`src/rtl/stop_frame_check_if.sv`:
```
// Bundle between the RX FSM and the stop-bit checker.
// The RX FSM drives through the master modport and the checker receives through the slave modport.
// When STOP_BREAK_DET_EN is defined, the bundle also carries the break-detect signals.
interface stop_frame_check_if #(
   parameter int MAX_STOP = 2,
   parameter int CNT_W    = 8
);
   localparam int CFG_W = $clog2(MAX_STOP + 1);

   logic             stop_check_en_stpc;
   logic             sampled_bit_stpc;
   logic [CFG_W-1:0] stop_bits_cfg;
   logic             frame_abort;
   logic             err_clr;
   logic             stop_error_stpc;
   logic             stop_done;
   logic [CFG_W-1:0] stop_bit_idx;
   logic [CNT_W-1:0] err_count;
   logic             err_sticky;
`ifdef STOP_BREAK_DET_EN
   logic             data_all_zero_stpc;
   logic             break_det_stpc;
`endif

   modport master (
      output stop_check_en_stpc, sampled_bit_stpc, stop_bits_cfg, frame_abort, err_clr,
`ifdef STOP_BREAK_DET_EN
      output data_all_zero_stpc,
      input  break_det_stpc,
`endif
      input  stop_error_stpc, stop_done, stop_bit_idx, err_count, err_sticky
   );

   modport slave (
      input  stop_check_en_stpc, sampled_bit_stpc, stop_bits_cfg, frame_abort, err_clr,
`ifdef STOP_BREAK_DET_EN
      input  data_all_zero_stpc,
      output break_det_stpc,
`endif
      output stop_error_stpc, stop_done, stop_bit_idx, err_count, err_sticky
   );
endinterface

```
`src/rtl/stop_frame_check.sv`:
```
// Stop-bit checker for the UART receive path.
// It checks 1..MAX_STOP stop bits per frame. The stop-bit count is chosen at runtime and latched at
// the first stop strobe of each frame. When the frame completes, the checker reports one stop error
// for the whole frame and pulses a done strobe. It also keeps a saturating error counter and a
// sticky error flag for status readout.
// Optional feature macro: STOP_BREAK_DET_EN. When it is defined, the checker flags a break frame:
// every data bit is 0 and every stop bit is 0.
module stop_frame_check #(
   parameter int MAX_STOP = 2,
   parameter int CNT_W    = 8
) (
   input logic               clk_stpc,
   input logic               rst_stpc,
   stop_frame_check_if.slave bus
);
   localparam int CFG_W = $clog2(MAX_STOP + 1);

   typedef enum logic {
      IDLE,
      CHECK
   } state_t;

   state_t           state;
   logic [CFG_W-1:0] n_lat;      // stop bits expected in the current frame
   logic             acc;        // any stop bit of this frame sampled 0
   logic [CFG_W-1:0] n_eff;      // clamped stop_bits_cfg
   logic             strobe;     // strobe that is not overridden by an abort
   logic             complete;   // this strobe finishes the frame
   logic             fin_err;    // frame error including this strobe's sample
`ifdef STOP_BREAK_DET_EN
   logic             all_zero;   // every stop bit so far sampled 0
   logic             fin_zero;
`endif

   // Clamp the requested stop-bit count into 1..MAX_STOP.
   always_comb begin
      // NOTE: every combinational output gets a default first so no path leaves it unassigned (no latch).
      n_eff = bus.stop_bits_cfg;
      if (bus.stop_bits_cfg == '0)
         n_eff = CFG_W'(1);
      else if (bus.stop_bits_cfg > CFG_W'(MAX_STOP))
         n_eff = CFG_W'(MAX_STOP);
   end

   // Decide whether this cycle's strobe completes the frame, and fold in its sample.
   always_comb begin
      strobe   = bus.stop_check_en_stpc && !bus.frame_abort;
      complete = 1'b0;
      fin_err  = 1'b0;
`ifdef STOP_BREAK_DET_EN
      fin_zero = 1'b0;
`endif
      if (strobe) begin
         if (state == IDLE) begin
            complete = (n_eff == CFG_W'(1));
            fin_err  = ~bus.sampled_bit_stpc;
`ifdef STOP_BREAK_DET_EN
            fin_zero = ~bus.sampled_bit_stpc;
`endif
         end else begin
            complete = (bus.stop_bit_idx == n_lat - CFG_W'(1));
            fin_err  = acc | ~bus.sampled_bit_stpc;
`ifdef STOP_BREAK_DET_EN
            fin_zero = all_zero & ~bus.sampled_bit_stpc;
`endif
         end
      end
   end

   // Frame FSM. It steps through the stop bits and registers the per-frame result and the done pulse.
   // NOTE: sequential state is updated with non-blocking assignments so every register samples pre-edge values.
   always_ff @(posedge clk_stpc or negedge rst_stpc) begin
      if (!rst_stpc) begin
         state               <= IDLE;
         n_lat               <= '0;
         acc                 <= 1'b0;
         bus.stop_bit_idx    <= '0;
         bus.stop_done       <= 1'b0;
         bus.stop_error_stpc <= 1'b0;
`ifdef STOP_BREAK_DET_EN
         all_zero            <= 1'b0;
         bus.break_det_stpc  <= 1'b0;
`endif
      end else begin
         bus.stop_done <= 1'b0;
`ifdef STOP_BREAK_DET_EN
         bus.break_det_stpc <= 1'b0;
`endif
         if (bus.frame_abort) begin
            state            <= IDLE;
            acc              <= 1'b0;
            bus.stop_bit_idx <= '0;
`ifdef STOP_BREAK_DET_EN
            all_zero         <= 1'b0;
`endif
         end else if (strobe) begin
            if (state == IDLE)
               n_lat <= n_eff;
            if (complete) begin
               state               <= IDLE;
               acc                 <= 1'b0;
               bus.stop_bit_idx    <= '0;
               bus.stop_done       <= 1'b1;
               bus.stop_error_stpc <= fin_err;
`ifdef STOP_BREAK_DET_EN
               all_zero            <= 1'b0;
               bus.break_det_stpc  <= fin_zero & bus.data_all_zero_stpc;
`endif
            end else begin
               state            <= CHECK;
               acc              <= fin_err;
               bus.stop_bit_idx <= bus.stop_bit_idx + CFG_W'(1);
`ifdef STOP_BREAK_DET_EN
               all_zero         <= fin_zero;
`endif
            end
         end
      end
   end

   // Status counters. A clear never discards an error that completes on the same edge.
   always_ff @(posedge clk_stpc or negedge rst_stpc) begin
      if (!rst_stpc) begin
         bus.err_count  <= '0;
         bus.err_sticky <= 1'b0;
      end else if (bus.err_clr) begin
         bus.err_count  <= (complete && fin_err) ? CNT_W'(1) : '0;
         bus.err_sticky <= complete && fin_err;
      end else if (complete && fin_err) begin
         if (bus.err_count != {CNT_W{1'b1}})
            bus.err_count <= bus.err_count + CNT_W'(1);
         bus.err_sticky <= 1'b1;
      end
   end
endmodule

```
`src/flat_wrapper.sv`:
```
// flat-port wrapper written by rule: the top's interface ports become plain ports
module stop_frame_check_flat 
#(
   parameter int MAX_STOP = 2,
   parameter int CNT_W    = 8
)
  (clk_stpc, rst_stpc, bus_stop_check_en_stpc, bus_sampled_bit_stpc, bus_stop_bits_cfg, bus_frame_abort, bus_err_clr, bus_stop_error_stpc, bus_stop_done, bus_stop_bit_idx, bus_err_count, bus_err_sticky);
  stop_frame_check_if #(.MAX_STOP(MAX_STOP), .CNT_W(CNT_W)) bus_i ();
  input logic clk_stpc;
  input logic rst_stpc;
  input wire logic [$bits(bus_i.stop_check_en_stpc)-1:0] bus_stop_check_en_stpc;
  input wire logic [$bits(bus_i.sampled_bit_stpc)-1:0] bus_sampled_bit_stpc;
  input wire logic [$bits(bus_i.stop_bits_cfg)-1:0] bus_stop_bits_cfg;
  input wire logic [$bits(bus_i.frame_abort)-1:0] bus_frame_abort;
  input wire logic [$bits(bus_i.err_clr)-1:0] bus_err_clr;
  output wire logic [$bits(bus_i.stop_error_stpc)-1:0] bus_stop_error_stpc;
  output wire logic [$bits(bus_i.stop_done)-1:0] bus_stop_done;
  output wire logic [$bits(bus_i.stop_bit_idx)-1:0] bus_stop_bit_idx;
  output wire logic [$bits(bus_i.err_count)-1:0] bus_err_count;
  output wire logic [$bits(bus_i.err_sticky)-1:0] bus_err_sticky;
  assign bus_i.stop_check_en_stpc = bus_stop_check_en_stpc;
  assign bus_i.sampled_bit_stpc = bus_sampled_bit_stpc;
  assign bus_i.stop_bits_cfg = bus_stop_bits_cfg;
  assign bus_i.frame_abort = bus_frame_abort;
  assign bus_i.err_clr = bus_err_clr;
  assign bus_stop_error_stpc = bus_i.stop_error_stpc;
  assign bus_stop_done = bus_i.stop_done;
  assign bus_stop_bit_idx = bus_i.stop_bit_idx;
  assign bus_err_count = bus_i.err_count;
  assign bus_err_sticky = bus_i.err_sticky;
  stop_frame_check #(.MAX_STOP(MAX_STOP), .CNT_W(CNT_W)) u_core (.clk_stpc(clk_stpc), .rst_stpc(rst_stpc), .bus(bus_i));
endmodule
```
`config.mk`:
```
export PLATFORM = asap7
export DESIGN_NAME = stop_frame_check_flat
export DESIGN_NICKNAME = d
export VERILOG_FILES = /design/src/rtl/stop_frame_check_if.sv /design/src/rtl/stop_frame_check.sv /design/src/flat_wrapper.sv
export SDC_FILE = /design/constraint.sdc
export NUM_CORES = 1
export LEC_CHECK = 0
export BUFFER_PORTS_ARGS = -buffer_cell BUFx2_ASAP7_75t_R
export CORE_AREA = 2 2 11.5 8.9
export CORNER = TC
export CTS_CLUSTER_SIZE = 16
export DETAILED_ROUTE_END_ITERATION = 8
export DIE_AREA = 0 0 13.5 10.9
export GPL_TIMING_DRIVEN = 0
export SLEW_MARGIN = 30
export SYNTH_ARGS = -nofsm -noshare
export SYNTH_HDL_FRONTEND = slang
export SYNTH_SLANG_ARGS = --single-unit
export TNS_END_PERCENT = 100
```
`constraint.sdc`:
```
# times in ps, capacitances in fF
create_clock -name clk_stpc -period 320 [get_ports clk_stpc]
set_input_delay 48 -clock clk_stpc [delete_from_list [all_inputs] [get_ports clk_stpc]]
set_output_delay 48 -clock clk_stpc [all_outputs]
set_load 2 [all_outputs]
```
---- After elaboration in Yosys (flattened, before gate mapping) ----
Index checks and enable logic that the tools add are counted.
Widths: inputs -> output; s select.
storage, ports and cells
  register bits after elaboration ......... 17
  bits in latches ......................... 0
  memory bits (writable) .................. 0
  memory bits (read-only) ................. 0
  input port bits ......................... 8
  output and inout bits ................... 13
  logic and storage cells ................. 53
  memories ................................ 0
operators by class
  add/subtract/negate cells ............... 3
  multipliers ............................. 0
  div/mod/pow operators ................... 0
  order comparisons ....................... 1
  equal/unequal tests ..................... 3
  shift-type cells ........................ 0
  multiplexer cells ....................... 24
  bitwise logic cells ..................... 4
  reductions and logical operators ........ 10
operator list
  kind                 number
  $mux 8               3
  $mux 1               16
  $mux 2               5
  $add 8x1->8 const B  1
  $ne 8x8->1 const B   1
  $reduce_and 3->1     2
  $reduce_bool 2->1    3
  $not 1->1            3
  $add 2x1->2 const B  1
  $eq 2x1->1 const B   1
  $eq 2x2->1           1
  $gt 2x2->1 const B   1
  $logic_and 1x1->1    2
  $logic_not 2->1      1
  $reduce_and 2->1     1
  $sub 2x1->2 const B  1
  $logic_not 1->1      1
  $or 1x1->1           1

---- Depth between registers and ports, before layout ----
Gate-level depths: netlist of the first run.
  word-level depth ........................ 9
  depth in mapped cells ................... 6
  gate-level depth less buffers ........... 6

---- Worst setup path after synthesis of the first run ----
Ideal clock, no wire load.
  path type ............................... register -> register
  from .................................... register u_core.bus.stop_bit_idx[1] (netlist name)
  to ...................................... register u_core.bus.err_count[4] (netlist name)
  setup time .............................. 18.7 ps
  arrival ................................. 252.4 ps
  data required time ...................... 301.3 ps
  slack ................................... 48.8 ps
  cell stages (with the launch flop) ...... 7
  path buffers ............................ 0
  period minus slack after synthesis ...... 271.2 ps
  path through ............................ DFFASRHQNx1 XOR2x2 OR4x1 AO31x2 INVx5 AND5x1 AO21x2
on the way
  cells in the longest elaborated chain, start to end .. 6
RTL lines
  what                         line                     text
  $eq 2x2->1                   stop_frame_check.sv:61   complete = (bus.stop_bit_idx == n_lat - CFG_W'(1));
  $mux 1                       stop_frame_check.sv:54   if (state == IDLE) begin
  $mux 1                       stop_frame_check.sv:53   if (strobe) begin
  $logic_and 1x1->1            stop_frame_check.sv:129  end else if (complete && fin_err) begin
  $reduce_bool 2->1 (no line)  --
  $reduce_and 2->1 (no line)   --
Every way passes these cells.
A chain may end at the register's enable or synchronous reset.

---- Worst setup path after layout of the first run ----
  from .................................... register u_core.bus.stop_bit_idx[1] (netlist name)
  to ...................................... register u_core.bus.err_count[2] (netlist name)
on the way
  cells in the longest elaborated chain, start to end .. 6
RTL lines
  what                         line
  $eq 2x2->1                   stop_frame_check.sv:61
  $mux 1                       stop_frame_check.sv:54
  $mux 1                       stop_frame_check.sv:53
  $logic_and 1x1->1            stop_frame_check.sv:129
  $reduce_bool 2->1 (no line)  --
  $reduce_and 2->1 (no line)   --
Every way passes these cells.

==> results of run 1 <==
==> routing by layer <==
layer | vias up | GRT usage
M1 | 416 | -
M2 | 580 | 0.0607
M3 | 47 | 0.0458
M4 | 13 | 0.0179
M5 | 0 | 0.00627
M6 | 0 | 0
M7 | - | 0
==> worst register-to-register path, delay by kind of cell, from the launching register on <==
kind / cells / stage delay [ps]
buffers and inverters: 1 / 16
AOI/OAI and AO/OA: 2 / 56
DFF: 1 / 82
and+or+nand+nor: 2 / 85
xor gates and xnor gates: 1 / 40
==> metrics by stage <==
step           total power, mW   util  setup slack [ps]
4_1_cts                  0.120  0.295              28.4
6_report                 0.118  0.295              25.8
3_3_place_gp            0.0762  0.288              35.4
5_1_grt                  0.123  0.295              20.8
2_1_floorplan           0.0683      -              48.8
3_5_place_dp            0.0763  0.288              37.3
==> sequential cells by signal, indices dropped and copies added (netlist names) <==
| name | count |
|---|---|
| u_core.acc | 1 |
| u_core.bus.err_count | 8 |
| u_core.bus.err_sticky | 1 |
| u_core.bus.stop_bit_idx | 2 |
| u_core.bus.stop_done | 1 |
| u_core.bus.stop_error_stpc | 1 |
| u_core.n_lat | 2 |
| u_core.state | 1 |
==> worst min-delay path by stage <==
stage,start,to,slack (ps),cells past startpoint
final,rst_stpc,u_core.n_lat[0],4,1
after floorplan,rst_stpc,u_core.acc,27,0
after detailed placement,rst_stpc,u_core.n_lat[0],60,1
after global placement,rst_stpc,u_core.n_lat[0],60,1
after CTS,rst_stpc,u_core.n_lat[0],4,1
after global routing,rst_stpc,u_core.n_lat[0],2,1
==> cells by family (layout without fill, tap and decap cells) <==
logic type / after synthesis / after routing / synth area share
other cells: 1 / 17 / 0.00312
buf+inv: 24 / 47 / 0.0820
xor+xnor: 2 / 2 / 0.0239
compound gates: 21 / 21 / 0.172
simple gates: 39 / 39 / 0.260
flops: 17 / 17 / 0.459
==> cells in the mapped netlist (2+ instances only) <==
cell / instances
DFFASRHQNx1: 17
AND5x1: 2
INVx1: 21
AO21x1: 8
OA21x2: 2
AND3x1: 8
OR4x1: 6
AOI21x1: 2
NAND2x1: 3
AND2x2: 5
OAI21x1: 2
OR3x1: 5
NOR2x1: 4
AND4x1: 6
AO21x2: 2
==> layout make-up <==
type	instances	share of cell area
tie	17	0.0414
timing repair buffer	19	0.0772
sequential	17	0.359
tap	48	0.0780
multi-input combinational	62	0.357
clock buffer	4	0.0236
buffer	1	0.00406
inverter	23	0.0601
==> report_power, final <==
part           total (mW)  internal [mW]  switching, mW
sequential         0.0480         0.0445        0.00349
combinational      0.0267         0.0108         0.0159
clock              0.0436         0.0227         0.0208
total               0.118         0.0780         0.0402
==> flow_summary.toml, run 1 <==
[status]
run_status = "finished, final reports clean"

[place]
dp_hpwl_um = 245
portBuffers = 19
dp_cells = 187
place_area_um2 = 17.5
routabilityCongestion = 0.511

[floorplanning]
core_area_um2 = 60.9
ios = 21
num_rows = 24
die_w_um = 13.5
start_util = 0.231
die_h_um = 10.9
die_area_um2 = 147

[setup_path]
path_max_fanout = 8
worstReg2RegEnd = "u_core.bus.err_count[2]"
crit_path_end_kind = "flip-flop"
crit_type = "reg2reg"
worstSetupPathDepth = 6
cp.arrival_ps = 324
r2r_start = "u_core.bus.stop_bit_idx[1]"
endpoint = "u_core.bus.err_count[2]"
crit_buf_inv = 1
path_cells = "XOR2x2 > OR4x1 > AO31x2 > INVx5 > AND5x1 > AO21x2"
cpPeakStageDelay_ps = 82
ff2ff_setup_slack_ps = 26
cpLargestDelayFamily = "simple AND/OR/NAND/NOR gates"
startpoint = "u_core.bus.stop_bit_idx[1]"
crit_required_ps = 350
slowest_stage = "DFFASRHQNx1"
reg2regPathDepth = 6
start_kind = "flip-flop"

[sta]
setup_violations = 0
worst_pin_slew_ps = 76.3
fmax_ghz = 3.40
hold_viol_final = 0
slew_violations = 0
clock_skew_ps = 3.53
period_needed_ps = 294
rsz0062_at_grt = "no"
slew_headroom = 0.761
setup-tns-final_ps = 0
holdWs_ps = 4.13
final.period_utilization = 0.919

[clock_tree]
cts_sinks = 17
cts.clk_slew.worst_paths_ps = 32
htree_levels = 1
clk_latency_ps = 45
postCtsSetupRepairBufs = 0
holdBufCountCts = 0
clockBufferDepth = 2
cts_made_buffers = 3
cts_root_buffer = "BUFx2"
ctsResizeCount = 0
cts_tree = "done"

[yosys]
synthDistinctLibCells = 26
yosysTopAreaCellShare = 0.459
yosysWarnings = 1
async_reset_ff_frac = 1.00
synthFlopType = "DFFASRHQNx1"
syn_area_um2 = 14.0
yosysSeqAreaShare = 0.459
synth_top_area_cell = "DFFASRHQNx1"
syn_avg_cell_area_um2 = 0.135
synth_area_leaders = "DFFASRHQNx1, INVx1, AND3x1, AO21x1, AND4x1"
synth-seq-cells = 17
postSynthCellCount = 104

[power_and_ir_drop]
power_density_nw_per_um2 = 6590
ir_drop_mv = 1.77
p_leak_nw = 12.0

[final_layout]
num-nets-final = 152
final_cell_mix = "BUFx2, INVx1, DFFASRHQNx1, TIEHIx1"
synthToLayoutAreaGrowth_pct = 27.8
seqCellArea_um2 = 6.44
multi_input_area_um2 = 6.40
mostFrequentLayoutCell = "BUFx2"
postLayoutCellArea_um2 = 17.9
drive_gt1_frac = 0.273
fillers = 305
antennaDiodeCount = 0
fin_cells = 191

[hold_path]
hold_path_class = "in2async"

[drt]
wirelength_um = 311
wl_m2_um = 134
highest_layer = "M5"
routed_via_density = 5.53
m4_length_um = 30
vias = 1056
antenna_left = 0
routedWlPerCell_um = 1.63
routed-wl-m3_um = 137
remaining_drc_errors = 0
first_pass_iters = 3
drt_iter0_markers = 41

[global_route]
grt_first_pass_wirelength_um = 493
grt_overflow = 0
grt_max_degree = 18
grt_pass1_vias = 992
grt_use_total = 0.0266

[run]
max_cap_viol_count = 0
(Power assumes the default switching activity.)
==> run 2, diff against run 1 <==
--- a/config.mk
+++ b/config.mk
@@ -5,12 +5,13 @@
 export SDC_FILE = /design/constraint.sdc
 export NUM_CORES = 1
 export LEC_CHECK = 0
+export ABC_AREA = 1
 export BUFFER_PORTS_ARGS = -buffer_cell BUFx2_ASAP7_75t_R
-export CORE_AREA = 2 2 11.5 8.9
+export CORE_AREA = 2 2 12.3 9.4
 export CORNER = TC
 export CTS_CLUSTER_SIZE = 16
 export DETAILED_ROUTE_END_ITERATION = 8
-export DIE_AREA = 0 0 13.5 10.9
+export DIE_AREA = 0 0 14.3 11.4
 export GPL_TIMING_DRIVEN = 0
 export SLEW_MARGIN = 30
 export SYNTH_ARGS = -nofsm -noshare
==> run 2 against run 1 <==
Effect of this change:
- core utilization is 1.1 points lower
- sequential power increased by 10%
- critical path depth rose by 3
- register-to-register slack improved by 20 ps
- die area increased by 11%
- power is 3.2% higher
- clock-buffer cell count did not move
- cell area up 13%
- non-clock buffer count increased by 1
- synthesized cell count up 16%
- clock power down 27%
- sequential cell count is the same
- largest power group unchanged
==> flow_summary.toml, run 2 <==
[drt]
antenna_left = 0
m4_length_um = 18
routed_via_density = 4.94
highest_layer = "M5"
remaining_drc_errors = 0
routed-wl-m3_um = 117
wirelength_um = 290
drt_iter0_markers = 23
wl_m2_um = 138
routedWlPerCell_um = 1.37
vias = 1047
first_pass_iters = 3

[final_layout]
postLayoutCellArea_um2 = 20.4
final_cell_mix = "BUFx2, NAND2x1, DFFASRHQNx1, TIEHIx1, INVx1"
top_register = "u_core.bus.err_count"
largest_registers = "u_core.bus.err_count x8, u_core.bus.stop_bit_idx x2, u_core.n_lat x2"
mostFrequentLayoutCell = "BUFx2"
synthToLayoutAreaGrowth_pct = 23.6
drive_gt1_frac = 0.300
fin_util = 0.284
fin_cells = 212
antennaDiodeCount = 0
num-nets-final = 169
largest_register_ffs = 8

[sta]
hold_viol_final = 0
clock_skew_ps = 4.19
slew_violations = 0
holdWs_ps = 5.80
period_needed_ps = 274
setup_violations = 0
setup-tns-final_ps = 0
rsz0062_at_grt = "no"
slew_headroom = 0.736
final.period_utilization = 0.856
worst_pin_slew_ps = 84.5
layout_setup_ws_ps = 46.2
fmax_ghz = 3.65

[yosys]
postSynthCellCount = 121
synth_top_area_cell = "DFFASRHQNx1"
yosysSeqAreaShare = 0.391
syn_area_um2 = 16.5
synthDistinctLibCells = 25
yosysTopAreaCellShare = 0.391
synth_area_leaders = "DFFASRHQNx1, NAND2x1, OAI21x1, AOI21x1, INVx1"
syn_avg_cell_area_um2 = 0.136
async_reset_ff_frac = 1.00
synthFlopType = "DFFASRHQNx1"
synth_common_cells = "NAND2x1, DFFASRHQNx1, INVx1"
yosysWarnings = 1
yosysMostFrequentCell = "NAND2x1"
synth-seq-cells = 17

[clock_tree]
cts_tree = "done"
clk_latency_ps = 45
clockBufferDepth = 2
postCtsSetupRepairBufs = 0
holdBufCountCts = 0
htree_levels = 1
cts_sinks = 17
ctsResizeCount = 0
cts.clk_slew.worst_paths_ps = 30
cts_made_buffers = 3
cts_root_buffer = "BUFx2"

[floorplanning]
start_util = 0.230
num_rows = 26
die_area_um2 = 163
die_w_um = 14.3
die_h_um = 11.4
core_area_um2 = 71.6
ios = 21

[setup_path]
cp.arrival_ps = 300
crit_type = "reg2reg"
cpPeakStageDelay_ps = 85
slowest_stage = "DFFASRHQNx1"
path_cells = "INVx5 > NOR2x2 > INVx2 > AOI21x1 > NAND2x1 > AOI21x1 > AOI21x1 > NAND2x1 > NAND2x1"
start_kind = "flip-flop"
path_max_fanout = 7
crit_path_end_kind = "flip-flop"
crit_required_ps = 347

[power_and_ir_drop]
switching_share = 0.396
pwr-share-seq = 0.433
power_density_nw_per_um2 = 6000
p_leak_nw = 13.4
ir_drop_mv = 1.46
p_clk_frac = 0.262
combPwrFrac = 0.305
finalPower_mw = 0.122
p_sw_mw = 0.0484
intPower_mw = 0.0737

[global_route]
grt_overflow = 0
grt_use_total = 0.0232
grt_pass1_vias = 973
grt_max_degree = 18
grt_first_pass_wirelength_um = 490

[place]
post-place-ws_ps = 49.0
routabilityCongestion = 0.527
portBuffers = 19
dp_cells = 208
place_area_um2 = 20.1
dp_hpwl_um = 240

[hold_path]
hold_path_class = "in2async"

[run]
max_cap_viol_count = 0

[status]
run_status = "finished, final reports clean"
## run 2: cell types whose count changed in the layout (fill, tap and decap cells not counted), sizes merged, moves of 5 or more
cell / before / now
NAND2: 3 / 23
OAI21: 2 / 12
AOI21: 2 / 10
AND4: 6 / 0
NOR2: 4 / 10
OR4: 6 / 0
AND3: 8 / 3
OR3: 5 / 0
## run 2: final cells by class
type	count	area, um2
clock buffer	4	0.292
tie	17	0.744
sequential	17	6.44
fill	372	51.3
tap	52	1.52
buffer	2	0.160
multi-input combinational	77	8.59
timing repair buffer	19	1.39
inverter	24	1.22
## run 2: cell families after synthesis
family,Yosys count,share of synthesized area
buffers and inverters,26,0.0841
AND/OR/NAND/NOR,44,0.289
XOR/XNOR,3,0.0301
other,1,0.00266
flip-flops,17,0.391
AO/OA/AOI/OAI,30,0.203
## run 2: layer usage
layer | vias to the layer above | track usage
M7 | - | 0
M6 | 0 | 0
M5 | 0 | 0.0112
M4 | 15 | 0.00967
M3 | 37 | 0.0376
M2 | 564 | 0.0558
M1 | 431 | -
## run 2: final timing paths
| check | end | start | cells after the start | slack (ps) |
|---|---|---|---|---|
| hold reg to reg | u_core.bus.stop_error_stpc | u_core.bus.stop_error_stpc | 1 | 56 |
| hold / removal | u_core.bus.err_count[3] | rst_stpc | 1 | 6 |
| min in group clk_stpc | u_core.bus.stop_bit_idx[1] | bus_frame_abort | 4 | 33 |
| setup / recovery | u_core.bus.err_count[0] | u_core.bus.stop_bit_idx[0] | 9 | 46 |
| max in group asynchronous | u_core.n_lat[1] | rst_stpc | 1 | 291 |
| setup reg to reg | u_core.bus.err_count[0] | u_core.bus.stop_bit_idx[0] | 9 | 46 |
## run 2: power groups by stage
stage | Combinational [mW] | Clock, mW | Sequential [mW]
final | 0.0373 | 0.0320 | 0.0528
after global routing | 0.0401 | 0.0347 | 0.0532
after CTS | 0.0379 | 0.0333 | 0.0529
after detailed placement | 0.0378 | 0 | 0.0543
after global placement | 0.0377 | 0 | 0.0542
after floorplan | 0.0289 | 0 | 0.0536
## run 2: worst max-delay path, delay by kind of cell, from the launching register on
kind	cells	cell delay (ps)
AOI/OAI and AO/OA	3	80
buffers and inverters	2	28
DFF	1	85
and+or+nand+nor	4	61
==> run 3, diff against run 2 <==
--- a/config.mk
+++ b/config.mk
@@ -7,11 +7,11 @@
 export LEC_CHECK = 0
 export ABC_AREA = 1
 export BUFFER_PORTS_ARGS = -buffer_cell BUFx2_ASAP7_75t_R
-export CORE_AREA = 2 2 12.3 9.4
+export CORE_AREA = 1 1 11.3 8.4
 export CORNER = TC
 export CTS_CLUSTER_SIZE = 16
 export DETAILED_ROUTE_END_ITERATION = 8
-export DIE_AREA = 0 0 14.3 11.4
+export DIE_AREA = 0 0 12.3 9.4
 export GPL_TIMING_DRIVEN = 0
 export SLEW_MARGIN = 30
 export SYNTH_ARGS = -nofsm -noshare
==> run 3 against run 2 <==
Effect of this change:
- global-route usage is 0.87 points higher
- critical path depth stayed put
- cell area is 0.93% higher
- worst setup slack better by 2.0 ps
- die area is 29% lower
- core utilization is 0.94 points lower
- sequential share of layout area is 0.29 points lower
- final cell count is 0.94% higher
- clock-buffer cell count stayed put
- first-iteration DRC count is 43% lower
- critical path type unchanged
==> flow_summary.toml, run 3 (synthesis gave the netlist of run 2 again) <==
[final_layout]
largest_register_ffs = 8
drive_gt1_frac = 0.300
synthToLayoutAreaGrowth_pct = 24.8
fillers = 366
mostFrequentLayoutCell = "BUFx2"
antennaDiodeCount = 0
largest_registers = "u_core.bus.err_count x8, u_core.bus.stop_bit_idx x2, u_core.n_lat x2"
num-nets-final = 169
fin_util = 0.275
final_cell_mix = "BUFx2, NAND2x1, DFFASRHQNx1, TIEHIx1, INVx1"
top_register = "u_core.bus.err_count"

[global_route]
grt_use_total = 0.0319
grt_pass1_vias = 1022
grt_overflow = 0
grt_first_pass_wirelength_um = 465
grt_max_degree = 18

[sta]
rsz0062_at_grt = "no"
slew_headroom = 0.743
hold_viol_final = 0
period_needed_ps = 272
final.period_utilization = 0.849
worst_pin_slew_ps = 82.3
setup-tns-final_ps = 0
layout_setup_ws_ps = 48.2
setup_violations = 0
slew_violations = 0
clock_skew_ps = 3.71
fmax_ghz = 3.68

[drt]
vias = 1062
drt_iter0_markers = 13
routed_via_density = 4.96
routedWlPerCell_um = 1.26
antenna_left = 0
remaining_drc_errors = 0
first_pass_iters = 2
wirelength_um = 269

[power_and_ir_drop]
p_leak_nw = 13.6
power_density_nw_per_um2 = 6500
ir_drop_mv = 1.47

[place]
post-place-ws_ps = 47.5
routabilityCongestion = 0.529
portBuffers = 19
dp_hpwl_um = 219

[setup_path]
ff2ff_setup_slack_ps = 48
r2r_start = "u_core.bus.stop_bit_idx[0]"
path_max_fanout = 7
crit_type = "reg2reg"
startpoint = "u_core.bus.stop_bit_idx[0]"
crit_required_ps = 349
crit_path_end_kind = "flip-flop"
reg2regPathDepth = 9
start_kind = "flip-flop"
endpoint = "u_core.bus.err_count[0]"
cp.arrival_ps = 301
worstReg2RegEnd = "u_core.bus.err_count[0]"

[run]
max_cap_viol_count = 0

[floorplanning]
start_util = 0.220
die_area_um2 = 116
ios = 21
num_rows = 27
core_area_um2 = 74.8
die_w_um = 12.3
die_h_um = 9.40

[status]
run_status = "finished, final reports clean"

[clock_tree]
cts.clk_slew.worst_paths_ps = 32
cts_sinks = 17
clk_latency_ps = 46
cts_root_buffer = "BUFx2"
cts_made_buffers = 3
cts_tree = "done"
ctsResizeCount = 0
clockBufferDepth = 2
htree_levels = 1
holdBufCountCts = 0
postCtsSetupRepairBufs = 0

[hold_path]
hold_path_class = "in2async"
## run 3: cell count changes in the layout (fill, tap and decap cells not counted)
cell / delta
BUFx2: -1
BUFx10: +1
## run 3: worst min path at each step
stage / from / to / slack [ps] / cells past startpoint
after floorplan: rst_stpc / u_core.acc / 27 / 0
after global placement: u_core.bus.stop_error_stpc / u_core.bus.stop_error_stpc / 57 / 1
after detailed placement: u_core.bus.stop_error_stpc / u_core.bus.stop_error_stpc / 58 / 1
after CTS: rst_stpc / u_core.bus.err_count[3] / 4 / 1
after global routing: rst_stpc / u_core.bus.err_count[2] / 4 / 1
final: rst_stpc / u_core.bus.err_count[2] / 4 / 1
## run 3: stage by stage
stage                     cell area, um2  instances  power [mW]  hold WS [ps]
after floorplan                     17.2        137      0.0826          26.8
after global placement              20.1        210      0.0916          56.9
after detailed placement            20.1        210      0.0919          58.4
after CTS                           20.5        214       0.135          3.60
after global routing                20.5        214       0.140          3.57
final                               20.5        214       0.134          3.55
## run 3: layer usage
metal | up-vias | GRT usage | wire, um
M1 | 431 | - | -
M2 | 568 | 0.0724 | 115
M3 | 46 | 0.0575 | 124
M4 | 17 | 0.00765 | 12
M5 | 0 | 0.0194 | 16
M6 | 0 | 0 | 0
M7 | - | 0 | 0
## run 3: power breakdown
group / internal [mW] / switching [mW] / leakage, nW
Combinational: 0.0142 / 0.0229 / 10.5
Sequential: 0.0466 / 0.00607 / 2.58
Clock: 0.0227 / 0.0209 / 0.512
## run 3: layout make-up
cell class                      instances  area [um2]  area share
Multi-Input combinational cell         77        8.59       0.418
Sequential cell                        17        6.44       0.314
Tap cell                               54        1.57      0.0767
Timing Repair Buffer                   19        1.39      0.0674
Inverter                               24        1.22      0.0596
Tie cell                               17       0.744      0.0362
Clock buffer                            4       0.423      0.0206
Buffer                                  2       0.160     0.00781
## run 3: critical path, stage by stage (launching register included)
cell and delay [ps]:
DFFASRHQNx1 86, INVx5 19, NOR2x2 12, INVx2 9
AOI21x1 13, NAND2x1 16, AOI21x1 19, AOI21x1 46
NAND2x1 19, NAND2x1 14
